Note: the PDK is modified. The flow below ran on ASAP7 with modified .lib files, in which the cells' delays, pin capacitances and power were randomly rescaled. The results are therefore not those of the original ASAP7. The other PDK files (.lef, .gds, wire RC) are unchanged.

## config.mk

```make
export PLATFORM = asap7
export DESIGN_NAME = d_mem_access_unit_flat
export DESIGN_NICKNAME = d
export VERILOG_FILES = /design/src/rtl/d_mem_access_unit_pkg.sv /design/src/rtl/d_mem_access_unit_if.sv /design/src/rtl/d_mem_access_unit.sv /design/src/flat_wrapper.sv
export SDC_FILE = /design/constraint.sdc
export NUM_CORES = 1
export LEC_CHECK = 0
export BC_NLDM_LIB_FILES = /design/modified/asap7sc7p5t_AO_RVT_FF_nldm_211120.lib /design/modified/asap7sc7p5t_INVBUF_RVT_FF_nldm_220122.lib /design/modified/asap7sc7p5t_OA_RVT_FF_nldm_211120.lib /design/modified/asap7sc7p5t_SIMPLE_RVT_FF_nldm_211120.lib /design/modified/asap7sc7p5t_SEQ_RVT_FF_nldm_220123.lib
export BUFFER_PORTS_ARGS = -buffer_cell BUFx2_ASAP7_75t_R
export CAP_MARGIN = 0
export CORE_AREA = 1 1 11.4 11.6
export CORNER = BC
export DETAILED_ROUTE_END_ITERATION = 7
export DIE_AREA = 0 0 12.4 12.6
export GPL_TIMING_DRIVEN = 0
export HOLD_SLACK_MARGIN = 3.0
export PLACE_DENSITY = 0.92
export SETUP_SLACK_MARGIN = 50.0
export SLEW_MARGIN = 20
export SYNTH_ARGS = -nofsm -noshare
export SYNTH_HDL_FRONTEND = slang
export SYNTH_SLANG_ARGS = --single-unit
```

## constraint.sdc

```tcl
# times in ps, capacitances in fF
create_clock -name clk -period 676 [get_ports clk]
set_input_delay 67.6 -clock clk [delete_from_list [all_inputs] [get_ports clk]]
set_output_delay 67.6 -clock clk [all_outputs]
set_load 2 [all_outputs]
```

## src/rtl/d_mem_access_unit_pkg.sv

```systemverilog
// Shared types and widths for the uncached MEM-stage data access unit.
package d_mem_access_unit_pkg;

  localparam int unsigned ADDR_WIDTH = 26;
  localparam int unsigned DATA_WIDTH = 32;

  typedef enum logic {
    READ  = 1'b0,
    WRITE = 1'b1
  } mem_action_t;

  typedef enum logic [2:0] {
    IDLE,
    REQ,
    WAIT,
    DRAIN,
    DONE
  } d_mem_state_t;

endpackage

```

## src/rtl/d_mem_access_unit_if.sv

```systemverilog
// Pipeline-side request/completion signals and the ready/valid memory port.
interface d_mem_access_unit_if;
  import d_mem_access_unit_pkg::*;

  logic                  i_valid;
  mem_action_t           i_mem_action;
  logic [ADDR_WIDTH-1:0] i_addr;
  logic [DATA_WIDTH-1:0] i_data;
  logic                  i_advance;
  logic                  i_flush;
  logic                  o_valid;
  logic [DATA_WIDTH-1:0] o_data;
  logic                  o_busy;

  logic                  mem_req_valid;
  logic                  mem_req_ready;
  logic                  mem_req_write;
  logic [ADDR_WIDTH-1:0] mem_req_addr;
  logic [DATA_WIDTH-1:0] mem_req_data;
  logic                  mem_resp_valid;
  logic [DATA_WIDTH-1:0] mem_resp_data;

  modport master (
    input  i_valid, i_mem_action, i_addr, i_data, i_advance, i_flush,
    input  mem_req_ready, mem_resp_valid, mem_resp_data,
    output o_valid, o_data, o_busy,
    output mem_req_valid, mem_req_write, mem_req_addr, mem_req_data
  );

  modport slave (
    output i_valid, i_mem_action, i_addr, i_data, i_advance, i_flush,
    output mem_req_ready, mem_resp_valid, mem_resp_data,
    input  o_valid, o_data, o_busy,
    input  mem_req_valid, mem_req_write, mem_req_addr, mem_req_data
  );

endinterface

```

## src/rtl/d_mem_access_unit.sv

```systemverilog
// Single-outstanding uncached data access unit: captures one MEM request, issues it on
// the memory port and reports completion; flushed reads drain their response.
module d_mem_access_unit
  import d_mem_access_unit_pkg::*;
(
  input  logic                clk,
  input  logic                rst,
  d_mem_access_unit_if.master bus
);

  d_mem_state_t          state_q, state_d;
  mem_action_t           action_q, action_d;
  logic [ADDR_WIDTH-1:0] addr_q, addr_d;
  logic [DATA_WIDTH-1:0] wdata_q, wdata_d;
  logic [DATA_WIDTH-1:0] rdata_q, rdata_d;

  always_comb begin
    state_d  = state_q;
    action_d = action_q;
    addr_d   = addr_q;
    wdata_d  = wdata_q;
    rdata_d  = rdata_q;

    unique case (state_q)
      IDLE: begin
        if (bus.i_valid && !bus.i_flush) begin
          state_d  = REQ;
          action_d = bus.i_mem_action;
          addr_d   = bus.i_addr;
          wdata_d  = bus.i_data;
        end
      end
      REQ: begin
        // An accepted read still owes a response, so a flush must drain it.
        if (bus.i_flush) begin
          state_d = (bus.mem_req_ready && action_q == READ) ? DRAIN : IDLE;
        end else if (bus.mem_req_ready) begin
          state_d = (action_q == WRITE) ? DONE : WAIT;
        end
      end
      WAIT: begin
        if (bus.i_flush) begin
          state_d = bus.mem_resp_valid ? IDLE : DRAIN;
        end else if (bus.mem_resp_valid) begin
          rdata_d = bus.mem_resp_data;
          state_d = DONE;
        end
      end
      DRAIN: begin
        if (bus.mem_resp_valid) state_d = IDLE;
      end
      DONE: begin
        if (bus.i_flush || bus.i_advance) state_d = IDLE;
      end
      default: state_d = IDLE;
    endcase

    bus.o_valid       = (state_q == DONE);
    bus.o_data        = rdata_q;
    bus.o_busy        = (state_q != IDLE);
    bus.mem_req_valid = (state_q == REQ);
    bus.mem_req_write = (action_q == WRITE);
    bus.mem_req_addr  = addr_q;
    bus.mem_req_data  = wdata_q;
  end

  always_ff @(posedge clk) begin
    if (rst) begin
      state_q  <= IDLE;
      action_q <= READ;
      addr_q   <= '0;
      wdata_q  <= '0;
      rdata_q  <= '0;
    end else begin
      state_q  <= state_d;
      action_q <= action_d;
      addr_q   <= addr_d;
      wdata_q  <= wdata_d;
      rdata_q  <= rdata_d;
    end
  end

  // A response is only legal while a read is outstanding.
  resp_in_window: assert property (@(posedge clk) disable iff (rst)
    bus.mem_resp_valid |-> (state_q == WAIT || state_q == DRAIN));

endmodule

```

## src/flat_wrapper.sv

```systemverilog
// flat-port wrapper written by rule: the top's interface ports become plain ports
module d_mem_access_unit_flat import d_mem_access_unit_pkg::*;
  (clk, rst, bus_i_valid, bus_i_mem_action, bus_i_addr, bus_i_data, bus_i_advance, bus_i_flush, bus_mem_req_ready, bus_mem_resp_valid, bus_mem_resp_data, bus_o_valid, bus_o_data, bus_o_busy, bus_mem_req_valid, bus_mem_req_write, bus_mem_req_addr, bus_mem_req_data);
  d_mem_access_unit_if bus_i ();
  input  logic clk;
  input  logic rst;
  input wire logic [$bits(bus_i.i_valid)-1:0] bus_i_valid;
  input wire logic [$bits(bus_i.i_mem_action)-1:0] bus_i_mem_action;
  input wire logic [$bits(bus_i.i_addr)-1:0] bus_i_addr;
  input wire logic [$bits(bus_i.i_data)-1:0] bus_i_data;
  input wire logic [$bits(bus_i.i_advance)-1:0] bus_i_advance;
  input wire logic [$bits(bus_i.i_flush)-1:0] bus_i_flush;
  input wire logic [$bits(bus_i.mem_req_ready)-1:0] bus_mem_req_ready;
  input wire logic [$bits(bus_i.mem_resp_valid)-1:0] bus_mem_resp_valid;
  input wire logic [$bits(bus_i.mem_resp_data)-1:0] bus_mem_resp_data;
  output wire logic [$bits(bus_i.o_valid)-1:0] bus_o_valid;
  output wire logic [$bits(bus_i.o_data)-1:0] bus_o_data;
  output wire logic [$bits(bus_i.o_busy)-1:0] bus_o_busy;
  output wire logic [$bits(bus_i.mem_req_valid)-1:0] bus_mem_req_valid;
  output wire logic [$bits(bus_i.mem_req_write)-1:0] bus_mem_req_write;
  output wire logic [$bits(bus_i.mem_req_addr)-1:0] bus_mem_req_addr;
  output wire logic [$bits(bus_i.mem_req_data)-1:0] bus_mem_req_data;
  assign bus_i.i_valid = bus_i_valid;
  assign bus_i.i_mem_action = bus_i_mem_action;
  assign bus_i.i_addr = bus_i_addr;
  assign bus_i.i_data = bus_i_data;
  assign bus_i.i_advance = bus_i_advance;
  assign bus_i.i_flush = bus_i_flush;
  assign bus_i.mem_req_ready = bus_mem_req_ready;
  assign bus_i.mem_resp_valid = bus_mem_resp_valid;
  assign bus_i.mem_resp_data = bus_mem_resp_data;
  assign bus_o_valid = bus_i.o_valid;
  assign bus_o_data = bus_i.o_data;
  assign bus_o_busy = bus_i.o_busy;
  assign bus_mem_req_valid = bus_i.mem_req_valid;
  assign bus_mem_req_write = bus_i.mem_req_write;
  assign bus_mem_req_addr = bus_i.mem_req_addr;
  assign bus_mem_req_data = bus_i.mem_req_data;
  d_mem_access_unit u_core (.clk(clk), .rst(rst), .bus(bus_i));
endmodule
```

## asap7_excerpts/config.mk

```make
# Excerpt of asap7/config.mk
# The design's config.mk overrides what is set with ?=.
export DONT_USE_CELLS          = *x1p*_ASAP7* *xp*_ASAP7*
export DONT_USE_CELLS          += SDF* ICG*
export MIN_ROUTING_LAYER       ?= M2
export MIN_CLK_ROUTING_LAYER   ?= M4
export MAX_ROUTING_LAYER       ?= M7
```

## asap7_excerpts/tech.lef

```lef
# Excerpt of asap7/lef/asap7_tech_1x_201209.lef
LAYER M1
  TYPE ROUTING ;
  DIRECTION VERTICAL ;
  PITCH 0.036 ;
  WIDTH 0.018 ;
END M1
LAYER M2
  TYPE ROUTING ;
  DIRECTION HORIZONTAL ;
  WIDTH 0.018 ;
  PITCH 0.045 0.036 ;
END M2
LAYER M3
  TYPE ROUTING ;
  DIRECTION VERTICAL ;
  PITCH 0.036 ;
  WIDTH 0.018 ;
END M3
LAYER M4
  TYPE ROUTING ;
  DIRECTION HORIZONTAL ;
  PITCH 0.048 ;
  WIDTH 0.024 ;
END M4
LAYER M5
  TYPE ROUTING ;
  DIRECTION VERTICAL ;
  PITCH 0.048 ;
  WIDTH 0.024 ;
END M5
LAYER M6
  TYPE ROUTING ;
  DIRECTION HORIZONTAL ;
  PITCH 0.064 ;
  WIDTH 0.032 ;
END M6
LAYER M7
  TYPE ROUTING ;
  DIRECTION VERTICAL ;
  PITCH 0.064 ;
  WIDTH 0.032 ;
  TYPE ROUTING ;
  DIRECTION VERTICAL ;
END M7
# Excerpt of asap7/lef/asap7sc7p5t_28_R_1x_220121a.lef
SITE asap7sc7p5t
  CLASS CORE ;
  SIZE 0.054 BY 0.270 ;
END asap7sc7p5t
```

## asap7_excerpts/setRC.tcl

```tcl
# Excerpt of asap7/setRC.tcl
# Resistance in kohm and capacitance in fF, per um of wire. Final timing uses extracted values instead.
set_layer_rc -layer M2 -resistance 4.62311E-02 -capacitance 1.84542E-01
set_layer_rc -layer M3 -resistance 3.63251E-02 -capacitance 1.53955E-01
set_layer_rc -layer M4 -resistance 2.03083E-02 -capacitance 1.89434E-01
set_layer_rc -layer M5 -resistance 1.93005E-02 -capacitance 1.71593E-01
set_layer_rc -layer M6 -resistance 1.18619E-02 -capacitance 1.76146E-01
set_layer_rc -layer M7 -resistance 1.25311E-02 -capacitance 1.47030E-01
set_wire_rc -signal -resistance 3.23151E-02 -capacitance 1.73323E-01
set_wire_rc -clock -resistance 5.13971E-02 -capacitance 1.44549E-01
```

## asap7_excerpts/modified/cells.lib

```liberty
/* modified .lib (not the original values) */
/* An excerpt, not the whole library; the values are the modified ones that the flow read. Cells:
   for some kinds of gate, the type with the most total area after synthesis (run 1). Some cells of
   the worst setup path after layout (run 1) are included. Delay tables are given for some arcs of
   that path, cut to the rows and columns near its slews and loads. Of an arc's conditions, only
   those that set its delay on the path are kept. The other tables are samples, cut to their first
   index points. All files have the units and conditions of the first. Other cells, attributes and
   tables are omitted. */
/* /design/modified/asap7sc7p5t_AO_RVT_FF_nldm_211120.lib (modified) */
library (asap7sc7p5t_AO_RVT_FF_nldm_211120) {
  delay_model : table_lookup;
  capacitive_load_unit (1,ff);
  leakage_power_unit : "1pW";
  time_unit : "1ps";
  voltage_unit : "1V";
  nom_voltage : 0.77;
  lu_table_template (delay_template_7x7_x1) {
    variable_1 : input_net_transition;
    variable_2 : total_output_net_capacitance;
  }
  cell (AO21x1_ASAP7_75t_R) {
    area : 0.08748;
    leakage_power () {
      value : 54.13;
    }
    pin (Y) {
      direction : output;
      function : "(A1 * A2) + (B)";
      timing () {
        related_pin : "A1";
        timing_sense : positive_unate;
        timing_type : combinational;
        cell_rise (delay_template_7x7_x1) {
          index_1 ("5, 10, 20");
          index_2 ("0.72, 1.44");
          values ( \
            "10.5827, 12.535", \
            "11.3363, 13.2917", \
            "12.5839, 14.5751" \
          );
        }
      }
    }
    pin (A1) {
      direction : input;
      capacitance : 0.74401;
    }
    pin (A2) {
      direction : input;
      capacitance : 0.761008;
    }
    pin (B) {
      direction : input;
      capacitance : 0.761356;
    }
  }
}
/* /design/modified/asap7sc7p5t_INVBUF_RVT_FF_nldm_220122.lib (modified) */
library (asap7sc7p5t_INVBUF_RVT_FF_nldm_211120) {
  lu_table_template (delay_template_7x7_x1) {
    variable_1 : input_net_transition;
    variable_2 : total_output_net_capacitance;
  }
  cell (BUFx2_ASAP7_75t_R) {
    area : 0.0729;
    leakage_power () {
      value : 49.5778;
    }
    pin (Y) {
      direction : output;
      function : "A";
    }
    pin (A) {
      direction : input;
      capacitance : 0.703991;
    }
  }
  cell (BUFx3_ASAP7_75t_R) {
    area : 0.08748;
    pin (Y) {
      direction : output;
      function : "A";
      timing () {
        related_pin : "A";
        timing_sense : positive_unate;
        timing_type : combinational;
        cell_fall (delay_template_7x7_x1) {
          index_1 ("5, 10, 20, 40, 80");
          index_2 ("5.76, 11.52, 23.04");
          values ( \
            "20.1326, 25.9858, 37.0587", \
            "22.0947, 27.9502, 39.0399", \
            "25.8591, 31.7302, 42.811", \
            "31.7549, 37.7416, 48.8749", \
            "40.0099, 46.137, 57.356" \
          );
        }
      }
    }
    pin (A) {
      direction : input;
      capacitance : 0.846086;
    }
  }
  cell (INVx1_ASAP7_75t_R) {
    area : 0.04374;
    leakage_power () {
      value : 29.0284;
    }
    pin (Y) {
      direction : output;
      function : "!A";
      timing () {
        related_pin : "A";
        timing_sense : negative_unate;
        timing_type : combinational;
        cell_fall (delay_template_7x7_x1) {
          index_1 ("20, 40, 80");
          index_2 ("2.88, 5.76, 11.52");
          values ( \
            "13.9281, 20.6117, 33.4023", \
            "18.1335, 26.4324, 39.6797", \
            "23.3004, 34.5581, 51.4439" \
          );
        }
      }
    }
    pin (A) {
      direction : input;
      capacitance : 0.820459;
    }
  }
}
/* /design/modified/asap7sc7p5t_OA_RVT_FF_nldm_211120.lib (modified) */
library (asap7sc7p5t_OA_RVT_FF_nldm_211120) {
  lu_table_template (delay_template_7x7_x1) {
    variable_1 : input_net_transition;
    variable_2 : total_output_net_capacitance;
  }
  power_lut_template (power_template_7x7_x1) {
    variable_1 : input_transition_time;
    variable_2 : total_output_net_capacitance;
  }
  cell (OA211x2_ASAP7_75t_R) {
    area : 0.11664;
    leakage_power () {
      value : 126.35;
    }
    pin (Y) {
      direction : output;
      function : "(A1 * B * C) + (A2 * B * C)";
      timing () {
        related_pin : "B";
        timing_sense : positive_unate;
        timing_type : combinational;
        when : "(A1 * !A2 * C)";
        cell_rise (delay_template_7x7_x1) {
          index_1 ("5, 10, 20, 40");
          index_2 ("1.44, 2.88");
          values ( \
            "28.7788, 32.917", \
            "30.2468, 34.3836", \
            "33.3213, 37.4589", \
            "38.1319, 42.3048" \
          );
        }
      }
      internal_power () {
        related_pin : "C";
        when : "(!A1 * A2 * B)";
        rise_power (power_template_7x7_x1) {
          index_1 ("5, 10");
          index_2 ("1.44, 2.88, 5.76");
          values ( \
            "0.152379, 0.156362, 0.162493", \
            "0.150966, 0.154814, 0.160998" \
          );
        }
      }
    }
    pin (A1) {
      direction : input;
      capacitance : 0.676458;
    }
    pin (A2) {
      direction : input;
      capacitance : 0.713024;
    }
    pin (B) {
      direction : input;
      capacitance : 0.546271;
    }
    pin (C) {
      direction : input;
      capacitance : 0.559076;
    }
  }
}
/* /design/modified/asap7sc7p5t_SIMPLE_RVT_FF_nldm_211120.lib (modified) */
library (asap7sc7p5t_SIMPLE_RVT_FF_nldm_250407) {
  lu_table_template (delay_template_7x7) {
    variable_1 : input_net_transition;
    variable_2 : total_output_net_capacitance;
  }
  power_lut_template (power_template_7x7) {
    variable_1 : input_transition_time;
    variable_2 : total_output_net_capacitance;
  }
  cell (AND3x1_ASAP7_75t_R) {
    area : 0.08748;
    cell_leakage_power : 76.7339;
    leakage_power () {
      value : 76.7339;
    }
    pin (Y) {
      direction : output;
      function : "(A * B * C)";
      timing () {
        related_pin : "A";
        timing_sense : positive_unate;
        timing_type : combinational;
        cell_rise (delay_template_7x7) {
          index_1 ("5, 10, 20");
          index_2 ("0.72, 1.44");
          values ( \
            "13.6292, 15.8443", \
            "14.7158, 16.9186", \
            "16.8696, 19.0839" \
          );
        }
      }
    }
    pin (A) {
      direction : input;
      capacitance : 0.849319;
    }
    pin (B) {
      direction : input;
      capacitance : 0.796181;
    }
    pin (C) {
      direction : input;
      capacitance : 0.839042;
    }
  }
  cell (NAND2x1_ASAP7_75t_R) {
    area : 0.08748;
    cell_leakage_power : 66.4507;
    leakage_power () {
      value : 66.4507;
    }
    pin (Y) {
      direction : output;
      function : "(!A) + (!B)";
      timing () {
        related_pin : "B";
        timing_sense : negative_unate;
        timing_type : combinational;
        cell_rise (delay_template_7x7) {
          index_1 ("20, 40, 80");
          index_2 ("0.72, 1.44, 2.88");
          values ( \
            "10.8499, 13.8672, 18.646", \
            "14.3961, 18.3492, 24.6228", \
            "19.7096, 24.9147, 33.1389" \
          );
        }
      }
      internal_power () {
        related_pin : "B";
        rise_power (power_template_7x7) {
          index_1 ("5, 10, 20");
          index_2 ("0.72, 1.44");
          values ( \
            "0.204604, 0.223698", \
            "0.186611, 0.203177", \
            "0.18025, 0.19016" \
          );
        }
      }
    }
    pin (A) {
      direction : input;
      capacitance : 1.20846;
    }
    pin (B) {
      direction : input;
      capacitance : 1.21022;
    }
  }
  cell (OR3x1_ASAP7_75t_R) {
    area : 0.08748;
    cell_leakage_power : 62.6138;
    leakage_power () {
      value : 62.6138;
    }
    pin (Y) {
      direction : output;
      function : "(A) + (B) + (C)";
    }
    pin (A) {
      direction : input;
      capacitance : 0.784434;
    }
    pin (B) {
      direction : input;
      capacitance : 0.735824;
    }
    pin (C) {
      direction : input;
      capacitance : 0.775522;
    }
  }
  cell (OR5x1_ASAP7_75t_R) {
    area : 0.11664;
    pin (Y) {
      direction : output;
      function : "(A) + (B) + (C) + (D) + (E)";
      timing () {
        related_pin : "B";
        timing_sense : positive_unate;
        timing_type : combinational;
        cell_fall (delay_template_7x7) {
          index_1 ("20, 40");
          index_2 ("0.72, 1.44");
          values ( \
            "44.4361, 49.037", \
            "50.313, 54.9769" \
          );
        }
      }
    }
    pin (A) {
      direction : input;
      capacitance : 0.680808;
    }
    pin (B) {
      direction : input;
      capacitance : 0.626974;
    }
    pin (C) {
      direction : input;
      capacitance : 0.624569;
    }
    pin (D) {
      direction : input;
      capacitance : 0.625056;
    }
    pin (E) {
      direction : input;
      capacitance : 0.673979;
    }
  }
}
/* /design/modified/asap7sc7p5t_SEQ_RVT_FF_nldm_220123.lib (modified) */
library (asap7sc7p5t_SEQ_RVT_FF_nldm_220123) {
  lu_table_template (delay_template_7x7) {
    variable_1 : input_net_transition;
    variable_2 : total_output_net_capacitance;
  }
  power_lut_template (passive_power_template_7x1) {
    variable_1 : input_transition_time;
  }
  cell (DFFHQNx1_ASAP7_75t_R) {
    area : 0.2916;
    leakage_power () {
      value : 180.838;
    }
    pin (QN) {
      direction : output;
      function : "IQN";
      timing () {
        related_pin : "CLK";
        timing_sense : non_unate;
        timing_type : rising_edge;
        cell_rise (delay_template_7x7) {
          index_1 ("20, 40, 80");
          index_2 ("5.76, 11.52");
          values ( \
            "69.736, 89.6823", \
            "74.3721, 94.3181", \
            "80.4049, 100.338" \
          );
        }
      }
    }
    pin (CLK) {
      direction : input;
      capacitance : 0.610752;
      internal_power () {
        when : "(!D * !QN)";
        fall_power (passive_power_template_7x1) {
          index_1 ("5, 10, 20");
          values ( \
            "0.678842, 0.673363, 0.668486" \
          );
        }
      }
    }
    pin (D) {
      direction : input;
      capacitance : 0.726979;
    }
    ff (IQN,IQNN) {
      clocked_on : "CLK";
      next_state : "!D";
    }
  }
}
```

(results with the modified .lib)
Cells and area after synthesis (run 1), for the excerpt's cell types
{ "synth_cell_usage": {"columns": ["cell_type", "n", "area_um2"], "rows": [
  ["DFFHQNx1", 94, 27.410],
  ["OA211x2", 95, 11.081],
  ["NAND2x1", 93, 8.136],
  ["INVx1", 98, 4.287],
  ["BUFx2", 17, 1.239],
  ["BUFx3", 10, 0.875],
  ["AO21x1", 6, 0.525],
  ["OR3x1", 5, 0.437],
  ["AND3x1", 2, 0.175],
  ["OR5x1", 1, 0.117],
  ["types not in the excerpt (9)", 14, 1.895],
  ["total", 435, 56.177]
]} }

Slew, load and delay along the final worst setup path (run 1)
Loads are pin plus wire capacitance. Wire resistance can move a delay away from a plain table lookup.
{ "layout_launch": {"kind": "reg-to-reg", "launch_clk_at_ps": 64.1} }
{ "layout_arcs": {"columns": ["cell_type", "pins", "edges", "input_wire_delay_ps", "input_slew_ps", "load_fF", "arc_delay_ps"], "rows": [
  ["DFFHQNx1", "CLK to QN", "rise to rise", 0.0, 43.1, 5.95, 75.3],
  ["INVx1", "A to Y", "rise to fall", 0.4, 55.1, 5.07, 27.1],
  ["OR5x1", "B to Y", "fall to fall", 0.3, 36.8, 0.92, 50.7],
  ["BUFx3", "A to Y", "fall to fall", 0.0, 18.3, 11.19, 29.2],
  ["BUFx3", "A to Y", "fall to fall", 3.2, 30.4, 12.49, 34.5],
  ["NAND2x1", "B to Y", "fall to rise", 1.9, 32.2, 0.72, 13.0],
  ["OA211x2", "B to Y", "rise to rise", 0.1, 15.4, 0.97, 30.5]
]} }
{ "layout_path_end": {"arrival_ps": 330.4, "t_required_ps": 726.8, "slack_ps": 396.4} }

(results with the modified .lib)
==> results of run 1 <==
-- flip-flops by register name (all words and copies together) (netlist names) --
register	count
u_core.bus.mem_req_data	32
u_core.bus.o_data	32
u_core.bus.mem_req_addr	26
u_core.state_q	3
u_core.bus.mem_req_write	1
-- cells by family (layout without fill, tap and decap cells) --
logic type | Yosys count | count (layout) | share of synthesized area, %
flops | 94 | 94 | 48.79
buf+inv | 130 | 336 | 12.90
compound gates | 105 | 105 | 21.44
simple gates | 106 | 106 | 16.87
-- final cells by class --
type	count	area share (%)
inverters	98	5.822
plain buffers	32	4.020
repair buffers	191	18.91
clock buffers	12	1.465
clock inverters	3	0.3168
flip-flops and latches	94	37.23
well taps	76	3.010
multi-input cells	211	29.23
-- power by group --
group	internal, mW	total (mW)	switching (mW)
clock network	0.0314	0.110	0.0788
registers	0.251	0.280	0.0290
logic	0.0909	0.212	0.121
total	0.373	0.602	0.229
-- critical path, stage by stage (launching register included) --
cell and delay (ps):
DFFHQNx1 75, INVx1 27, OR5x1 51, BUFx3 29
BUFx3 35, NAND2x1 13, OA211x2 31
-- through the flow --
stage | cell area [um2] | power (mW)
2_1_floorplan | 56.18 | 0.4330
3_3_place_gp | 72.32 | 0.4944
3_5_place_dp | 72.32 | 0.4989
4_1_cts | 73.63 | 0.6039
5_1_grt | 73.63 | 0.6226
6_report | 73.63 | 0.6019
-- per-layer routing --
layer	wire (um)	share of wire, %	vias to the layer above	GRT usage [%]
M7	0	0	-	0
M6	0	0	0	0
M5	83	6.3	0	4.836
M1	-	-	1798	-
M2	458	35	2186	21.27
M4	192	15	93	4.767
M3	587	44	347	19.34
-- placed cells by master (no fill, tap or decap) --
cell        n
INVx3       2
BUFx8       2
OR5x1       1
DFFHQNx1   94
BUFx2     218
INVx1      98
AND2x4      1
AND3x1      2
BUFx3      10
BUFx12f     1
AND5x1      1
OAI21x1     2
AND4x1      1
INVx4       1
OR3x1       5
OA21x2      2
AO21x1      6
BUFx6f      4
OR4x1       1
NAND2x2     1
OA211x2    95
NAND2x1    93
-- path summary, 6_finish.rpt --
path	start	depth (start not counted)	slack [ps]	to
setup / recovery	u_core.state_q[0]	6	396	u_core.bus.o_data[27]
hold / removal	bus_i_data[6]	2	27	u_core.bus.mem_req_data[6]
setup reg to reg	u_core.state_q[0]	6	396	u_core.bus.o_data[27]
hold reg to reg	u_core.bus.mem_req_addr[13]	2	80	u_core.bus.mem_req_addr[13]
==> run summary, run 1 <==
Synth top area share - 48.79%
Final cycle utilization of the critical path - 41.36%
Netlist cell types - 19
CTS Hold Bufs - 0
I/O pins - 192
Slew @ Worst Pin - 55.07 ps
Die X-Extent - 12.40 um
H-tree lvl count - 3
Maximum clock insertion buffer count - 2
Worst Skew - 5.047 ps
Sequential share of the synthesized area - 48.79%
Syn avg cell area - 0.1291 um2
Pleak - 43.62 nW
Initial Util - 52.81%
Via/cell ratio - 6.170
CP max FO - 10
Syn nets - 533
Mapped cell area - 56.18 um2
DP Wirelength - 1060 um
CP Class - reg2reg
Endpoints failing setup - 0
Vias post-DR - 4424
Filler Cells Inserted - 523
FF/Latch Area - 27.41 um2
Die Ht - 12.60 um
Routed wire per std cell - 1.844 um
Hold WC Path Type - in2reg
Post_cts resized - 0
Power density over the cells - 8175 mW/mm2
Ratio of cells with drive above 1 in the final layout - 52.57%
Worst slew margin - 82.79%
Die ar. - 156.2 um2
CTS tree - built
TritonCTS Buffers - 9
Residual DRC - 0
Number of max-slew violations in the final report - 0
Cells after synthesis - 435
Final core occ - 69.22%
Port bufs - 191
Drt first pass iters - 3
Ys flop type - DFFHQNx1
Area of the multi-input gates - 21.52 um2
Clock slew at reported path FFs - 45 ps
Routability congestion estimate - 0.5555
Largest area contributor in the netlist - DFFHQNx1
Cell Count, Final, Fillers Out - 717
Core area - 106.4 um2
Area grow syn2layout - 31.07%
CP startpoint kind - flop
Largest net degree at the start of global routing - 15
Most numerous cell in the Yosys netlist - INVx1
Clk Tree Root Cell - BUFx2
Final hold violations - 0
Postcts setup bufs - 0
FF+latch count, synth - 94
Setup_tns - 0 ps
Critical Path Sink Type - flop
Hold Slack - 27.08 ps
Nets - 735
MaxCap Viol Count - 0
Max Freq - 3.577 GHz
Sink Count - 94
Ant diodes - 0
DRT iter0 DRCs - 175
Final WL - 1322 um
CP Data Arrival Time - 330 ps
Post-place setup slack - 402.3 ps
Worst IR drop on VDD - 2.701 mV
Final worst slack - 396.4 ps
Worst Path Required - 727 ps
Antenna viol nets, final - 0
Final worst path period need - 279.6 ps
Tot GR Track Use - 10.16%
Synth warnings - 1
Share of synthesized registers carrying an async set or reset - 0%
Total gr overflow - 0
Top cells by count, synth - INVx1, OA211x2, DFFHQNx1
Vias in the first global route - 4401
Outcome - completed
Clock Latency Late Sink - 64 ps
Cell row count - 38
RSZ-0062 raised after global routing - no
Placed cells - 702
Synth top area cells - DFFHQNx1, OA211x2, NAND2x1
First-pass GRT wire length - 2082 um
(Power assumes the default switching activity.)
==> inputs of run 2 (changes only) <==
--- a/config.mk
+++ b/config.mk
@@ -5,16 +5,17 @@
 export SDC_FILE = /design/constraint.sdc
 export NUM_CORES = 1
 export LEC_CHECK = 0
+export ABC_AREA = 1
 export BC_NLDM_LIB_FILES = /design/modified/asap7sc7p5t_AO_RVT_FF_nldm_211120.lib /design/modified/asap7sc7p5t_INVBUF_RVT_FF_nldm_220122.lib /design/modified/asap7sc7p5t_OA_RVT_FF_nldm_211120.lib /design/modified/asap7sc7p5t_SIMPLE_RVT_FF_nldm_211120.lib /design/modified/asap7sc7p5t_SEQ_RVT_FF_nldm_220123.lib
 export BUFFER_PORTS_ARGS = -buffer_cell BUFx2_ASAP7_75t_R
 export CAP_MARGIN = 0
-export CORE_AREA = 1 1 11.4 11.6
+export CORE_AREA = 1 1 12.2 12.4
 export CORNER = BC
 export DETAILED_ROUTE_END_ITERATION = 7
-export DIE_AREA = 0 0 12.4 12.6
+export DIE_AREA = 0 0 13.2 13.4
 export GPL_TIMING_DRIVEN = 0
 export HOLD_SLACK_MARGIN = 3.0
-export PLACE_DENSITY = 0.92
+export PLACE_DENSITY = 0.87
 export SETUP_SLACK_MARGIN = 50.0
 export SLEW_MARGIN = 20
 export SYNTH_ARGS = -nofsm -noshare
==> constraint.sdc (replaced) <==
# times in ps, capacitances in fF
create_clock -name clk -period 280 [get_ports clk]
set_input_delay 28 -clock clk [delete_from_list [all_inputs] [get_ports clk]]
set_output_delay 28 -clock clk [all_outputs]
set_load 2 [all_outputs]
(results with the modified .lib)
==> run summary, run 2 <==
Max Freq - 4.476 GHz
Share of synthesized registers carrying an async set or reset - 0%
Vias in the first global route - 5313
Setup_tns - 0 ps
Slew @ Worst Pin - 80.00 ps
Die X-Extent - 13.20 um
Clock Latency Late Sink - 62 ps
Commonest non-fill, non-tap cell in the layout - BUFx2
Wire length on M2 - 580 um
CP max FO - 4
DP Wirelength - 1086 um
Nets - 947
FF+latch count, synth - 94
Ys flop type - DFFHQNx1
Residual DRC - 0
Synth top area cells - DFFHQNx1, AOI21x1, OAI21x1
Largest area contributor in the netlist - DFFHQNx1
Worst slew margin - 75.00%
Sink Count - 94
Buffers and inverters on the worst path - 2
I/O pins - 192
Total gr overflow - 0
Sequential share of the synthesized area - 44.62%
Final cycle utilization of the critical path - 79.79%
Routed wire per std cell - 1.810 um
Via/cell ratio - 6.049
Ant diodes - 0
CP startpoint kind - flop
Drt first pass iters - 4
Netlist cell types - 26
Die ar. - 176.9 um2
DR WL M4 - 207 um
Worst IR drop on VDD - 10.41 mV
Mapped cell area - 61.43 um2
Delay-heaviest family, CP - flip-flops
Synth warnings - 1
Cells after synthesis - 450
RSZ-0062 raised after global routing - no
Routability congestion estimate - 0.5647
Clk Tree Root Cell - BUFx4
Largest net degree at the start of global routing - 16
H-tree lvl count - 3
Critical Path Max Stage Delay - 70 ps
Tot GR Track Use - 10.79%
Top cells by count, synth - AOI21x1, INVx1, DFFHQNx1
Area grow syn2layout - 53.69%
Worst Path Required - 252 ps
CTS tree - built
Initial Util - 49.88%
Most numerous cell in the Yosys netlist - AOI21x1
Antenna viol nets, final - 0
Clock slew at reported path FFs - 27 ps
Worst Skew - 3.947 ps
Endpoints failing setup - 0
Pleak - 45.03 nW
Most frequent cells in the layout - BUFx2, AOI21x1, INVx1
Outcome - completed
TritonCTS Buffers - 9
Die Ht - 13.40 um
Ratio of cells with drive above 1 in the final layout - 52.69%
Synth top area share - 44.62%
MaxCap Viol Count - 0
Cell row count - 41
Final WL - 1694 um
Vias post-DR - 5662
Slowest CP cell - DFFHQNx1
Power density over the cells - 12940 mW/mm2
DRT iter0 DRCs - 51
Maximum clock insertion buffer count - 2
Hold WC Path Type - in2reg
Critical Path Sink Type - primary output
CP Data Arrival Time - 195 ps
Port bufs - 189
Syn avg cell area - 0.1365 um2
CP Class - reg2out
Final hold violations - 0
Number of max-slew violations in the final report - 0
Final core occ - 76.66%
Final worst path period need - 223.4 ps
First-pass GRT wire length - 2488 um
Core area - 123.1 um2
Syn nets - 548
Critical-path cell list - INVx1, AND3x1, BUFx2
M3 Routed Length - 823 um
run 2: logic make-up after synthesis:
kind of cell           count (synthesis)  share of synthesized area [%]
AOI/OAI and AO/OA                    192                          36.55
buffers and inverters                131                          13.41
DFF                                   94                          44.62
and+or+nand+nor                       33                          5.412
run 2: path summary, 6_finish.rpt:
kind | from | endpoint | slack [ps] | cells past startpoint
max | u_core.state_q[2] | bus_o_valid | 57 | 3
max reg2reg | u_core.state_q[0] | u_core.bus.mem_req_addr[6] | 62 | 8
min reg2reg | u_core.bus.mem_req_data[11] | u_core.bus.mem_req_data[11] | 45 | 1
min | rst | u_core.state_q[2] | 6 | 4
run 2: repair_timing:
action	in CTS	in global routing
endpoints found under the hold margin	93	19
hold buffers	150	38
gates cloned	0	1
gates resized for setup	3	3
setup buffers	3	7
setup endpoints to repair	3	22
pin swaps	0	1
run 2: stage by stage:
stage	hold slack, ps	worst slack, ps	area [um2]	cells	total power [mW]
detailed placement	39.77	51.98	77.59	721	0.8399
global placement	39.57	54.78	77.59	721	0.8359
CTS	-19.75	51.43	90.78	890	1.199
global route	4.662	49.52	94.41	936	1.252
floorplan	32.05	66.35	61.43	450	0.7466
finish	6.421	56.59	94.41	936	1.222
run 2: layout make-up:
cell class	count	area, um2
Buffer	31	3.820
Clock buffer	12	1.502
Clock inverter	4	0.3353
Fill cell	503	28.74
Inverter	100	4.491
Multi-Input combinational cell	226	26.00
Sequential cell	94	27.43
Tap cell	82	2.391
Timing Repair Buffer	387	28.45
run 2: power breakdown:
group | total (mW) | internal (mW) | switching [mW]
Clock | 0.328 | 0.124 | 0.203
Combinational | 0.345 | 0.142 | 0.202
Sequential | 0.550 | 0.517 | 0.0327
Total | 1.22 | 0.783 | 0.438
run 2: worst reg2reg max path: cells and delay by family, from the launching register on:
family / cells / stage delay (ps)
AO/OA/AOI/OAI: 2 / 34
flip-flops: 1 / 61
buffers and inverters: 4 / 82
AND/OR/NAND/NOR: 2 / 29
run 2: layer usage:
layer | global-route usage [%] | share of wire (%)
M3 | 21.70 | 49
M5 | 4.147 | 4.8
M6 | 0 | 0
M7 | 0 | 0
M2 | 22.15 | 34
M4 | 4.921 | 12
==> inputs of run 3 (changes only) <==
==> constraint.sdc (replaced) <==
# times in ps, capacitances in fF
create_clock -name clk -period 229 [get_ports clk]
set_input_delay 22.9 -clock clk [delete_from_list [all_inputs] [get_ports clk]]
set_output_delay 22.9 -clock clk [all_outputs]
set_load 2 [all_outputs]
(results with the modified .lib)
==> run summary, run 3 (synthesis gave the netlist of run 2 again) <==
Outcome - completed
Worst IR drop on VDD - 12.11 mV
Die ar. - 176.9 um2
Worst Path Required - 206 ps
Area grow syn2layout - 69.59%
Final worst path period need - 217.3 ps
Nets - 1013
CTS tree - built
Slew @ Worst Pin - 77.06 ps
TritonCTS Buffers - 9
Final WL - 1976 um
Initial Util - 49.88%
Clock slew at reported path FFs - 29 ps
Total gr overflow - 0
Core area - 123.1 um2
DRT iter0 DRCs - 43
MaxCap Viol Count - 0
Design area - 104.2 um2
Ratio of cells with drive above 1 in the final layout - 56.85%
Pleak - 54.09 nW
Final cycle utilization of the critical path - 94.89%
Routability congestion estimate - 0.5510
Worst Skew - 3.279 ps
Largest net degree at the start of global routing - 15
Commonest non-fill, non-tap cell in the layout - BUFx2
Critical Path Sink Type - primary output
Clk Tree Root Cell - BUFx4
Buffers and inverters on the worst path - 3
Placed cells - 721
Ant diodes - 0
Most frequent cells in the layout - BUFx2, AOI21x1, INVx1
Die Ht - 13.40 um
Comb pwr share - 32.0%
Die X-Extent - 13.20 um
Antenna viol nets, final - 0
CP Data Arrival Time - 194 ps
Delay-heaviest family, CP - flip-flops
Maximum clock insertion buffer count - 2
DP Wirelength - 1092 um
Clock Latency Late Sink - 61 ps
Critical Path Max Stage Delay - 70 ps
Via/cell ratio - 6.099
Net Switching - 558.5 uW
Port bufs - 189
Hold Slack - 5.635 ps
First-pass GRT wire length - 2717 um
Final hold violations - 0
Seq pwr share - 40.9%
Post-placement cell area - 78.64 um2
Sw Ratio - 34.21%
Routed wire per std cell - 1.972 um
Endpoints failing setup - 0
Worst slew margin - 75.92%
Critical-path cell list - INVx1, AND3x1, BUFx6f, BUFx6f
I/O pins - 192
Vias post-DR - 6111
Clock power share - 27.1%
Residual DRC - 0
RSZ-0062 raised after global routing - yes
Slowest CP cell - DFFHQNx2
CP max FO - 4
H-tree lvl count - 3
Cell Count, Final, Fillers Out - 1002
Hold WC Path Type - in2reg
Drt first pass iters - 3
Setup_tns - 0 ps
CP Class - reg2out
Int Pwr - 1.074 mW
Max Freq - 4.602 GHz
Number of max-slew violations in the final report - 0
Crit path top cell by count - BUFx6f
Tot GR Track Use - 11.99%
Vias in the first global route - 5666
Power density over the cells - 15670 mW/mm2
Sink Count - 94
CP startpoint kind - flop
Cell row count - 41
run 3: cell types whose count changed in the layout (fill, tap and decap cells not counted), sizes merged:
cell	before	now
BUF	430	497
INV	104	103
run 3: cell type report:
type | instances | area [um2]
Buffer | 31 | 5.088
Clock buffer | 15 | 2.041
Clock inverter | 1 | 0.07290
Fill cell | 386 | 18.97
Inverter | 100 | 4.549
Multi-Input combinational cell | 226 | 26.19
Sequential cell | 94 | 27.45
Tap cell | 82 | 2.391
Timing Repair Buffer | 451 | 36.20
Timing Repair inverter | 2 | 0.1895
run 3: worst paths after layout:
path | from | endpoint | slack, ps | cells after the start
setup / recovery | u_core.state_q[0] | bus_mem_req_valid | 12 | 4
setup reg to reg | u_core.state_q[0] | u_core.bus.mem_req_data[17] | 18 | 7
hold / removal | bus_mem_resp_data[17] | u_core.bus.o_data[17] | 6 | 5
hold reg to reg | u_core.bus.mem_req_data[7] | u_core.bus.mem_req_data[7] | 45 | 1
run 3: per-layer routing:
metal,global-route usage [%],routed length (um)
M4,4.253,173
M3,26.74,1073
M7,0,0
M5,5.694,123
M6,0,0
M2,21.67,605
run 3: power groups by stage:
stage          Combinational [mW]  Clock [mW]  Sequential, mW
2_1_floorplan               0.237           0           0.693
3_3_place_gp                0.341           0           0.695
3_5_place_dp                0.346           0           0.696
4_1_cts                     0.448       0.442           0.672
6_report                    0.523       0.442           0.668
5_1_grt                     0.540       0.459           0.671
run 3: worst register-to-register path: cells and delay by family (launching register included):
family | cells | stage delay (ps)
compound gates | 2 | 28
buf+inv | 3 | 57
flops | 1 | 70
simple gates | 2 | 44
run 3: through the flow:
step / worst slack (ps) / power [mW] / util [%]
after floorplan: 20.14 / 0.9294 / -
after CTS: 10.87 / 1.563 / 78.43
final: 11.69 / 1.633 / 84.60
after detailed placement: 4.998 / 1.042 / 63.86
after global placement: 8.419 / 1.036 / 63.86
after global routing: 4.048 / 1.670 / 84.60
run 3: repair_timing:
item / 4_1_cts / 5_1_grt
pin swaps: 52 / 9
setup buffers: 12 / 49
gates resized for setup: 54 / 25
endpoints found under the hold margin: 94 / 19
gates cloned: 14 / 1
hold buffers: 154 / 35
endpoints found under the setup margin: 96 / 155
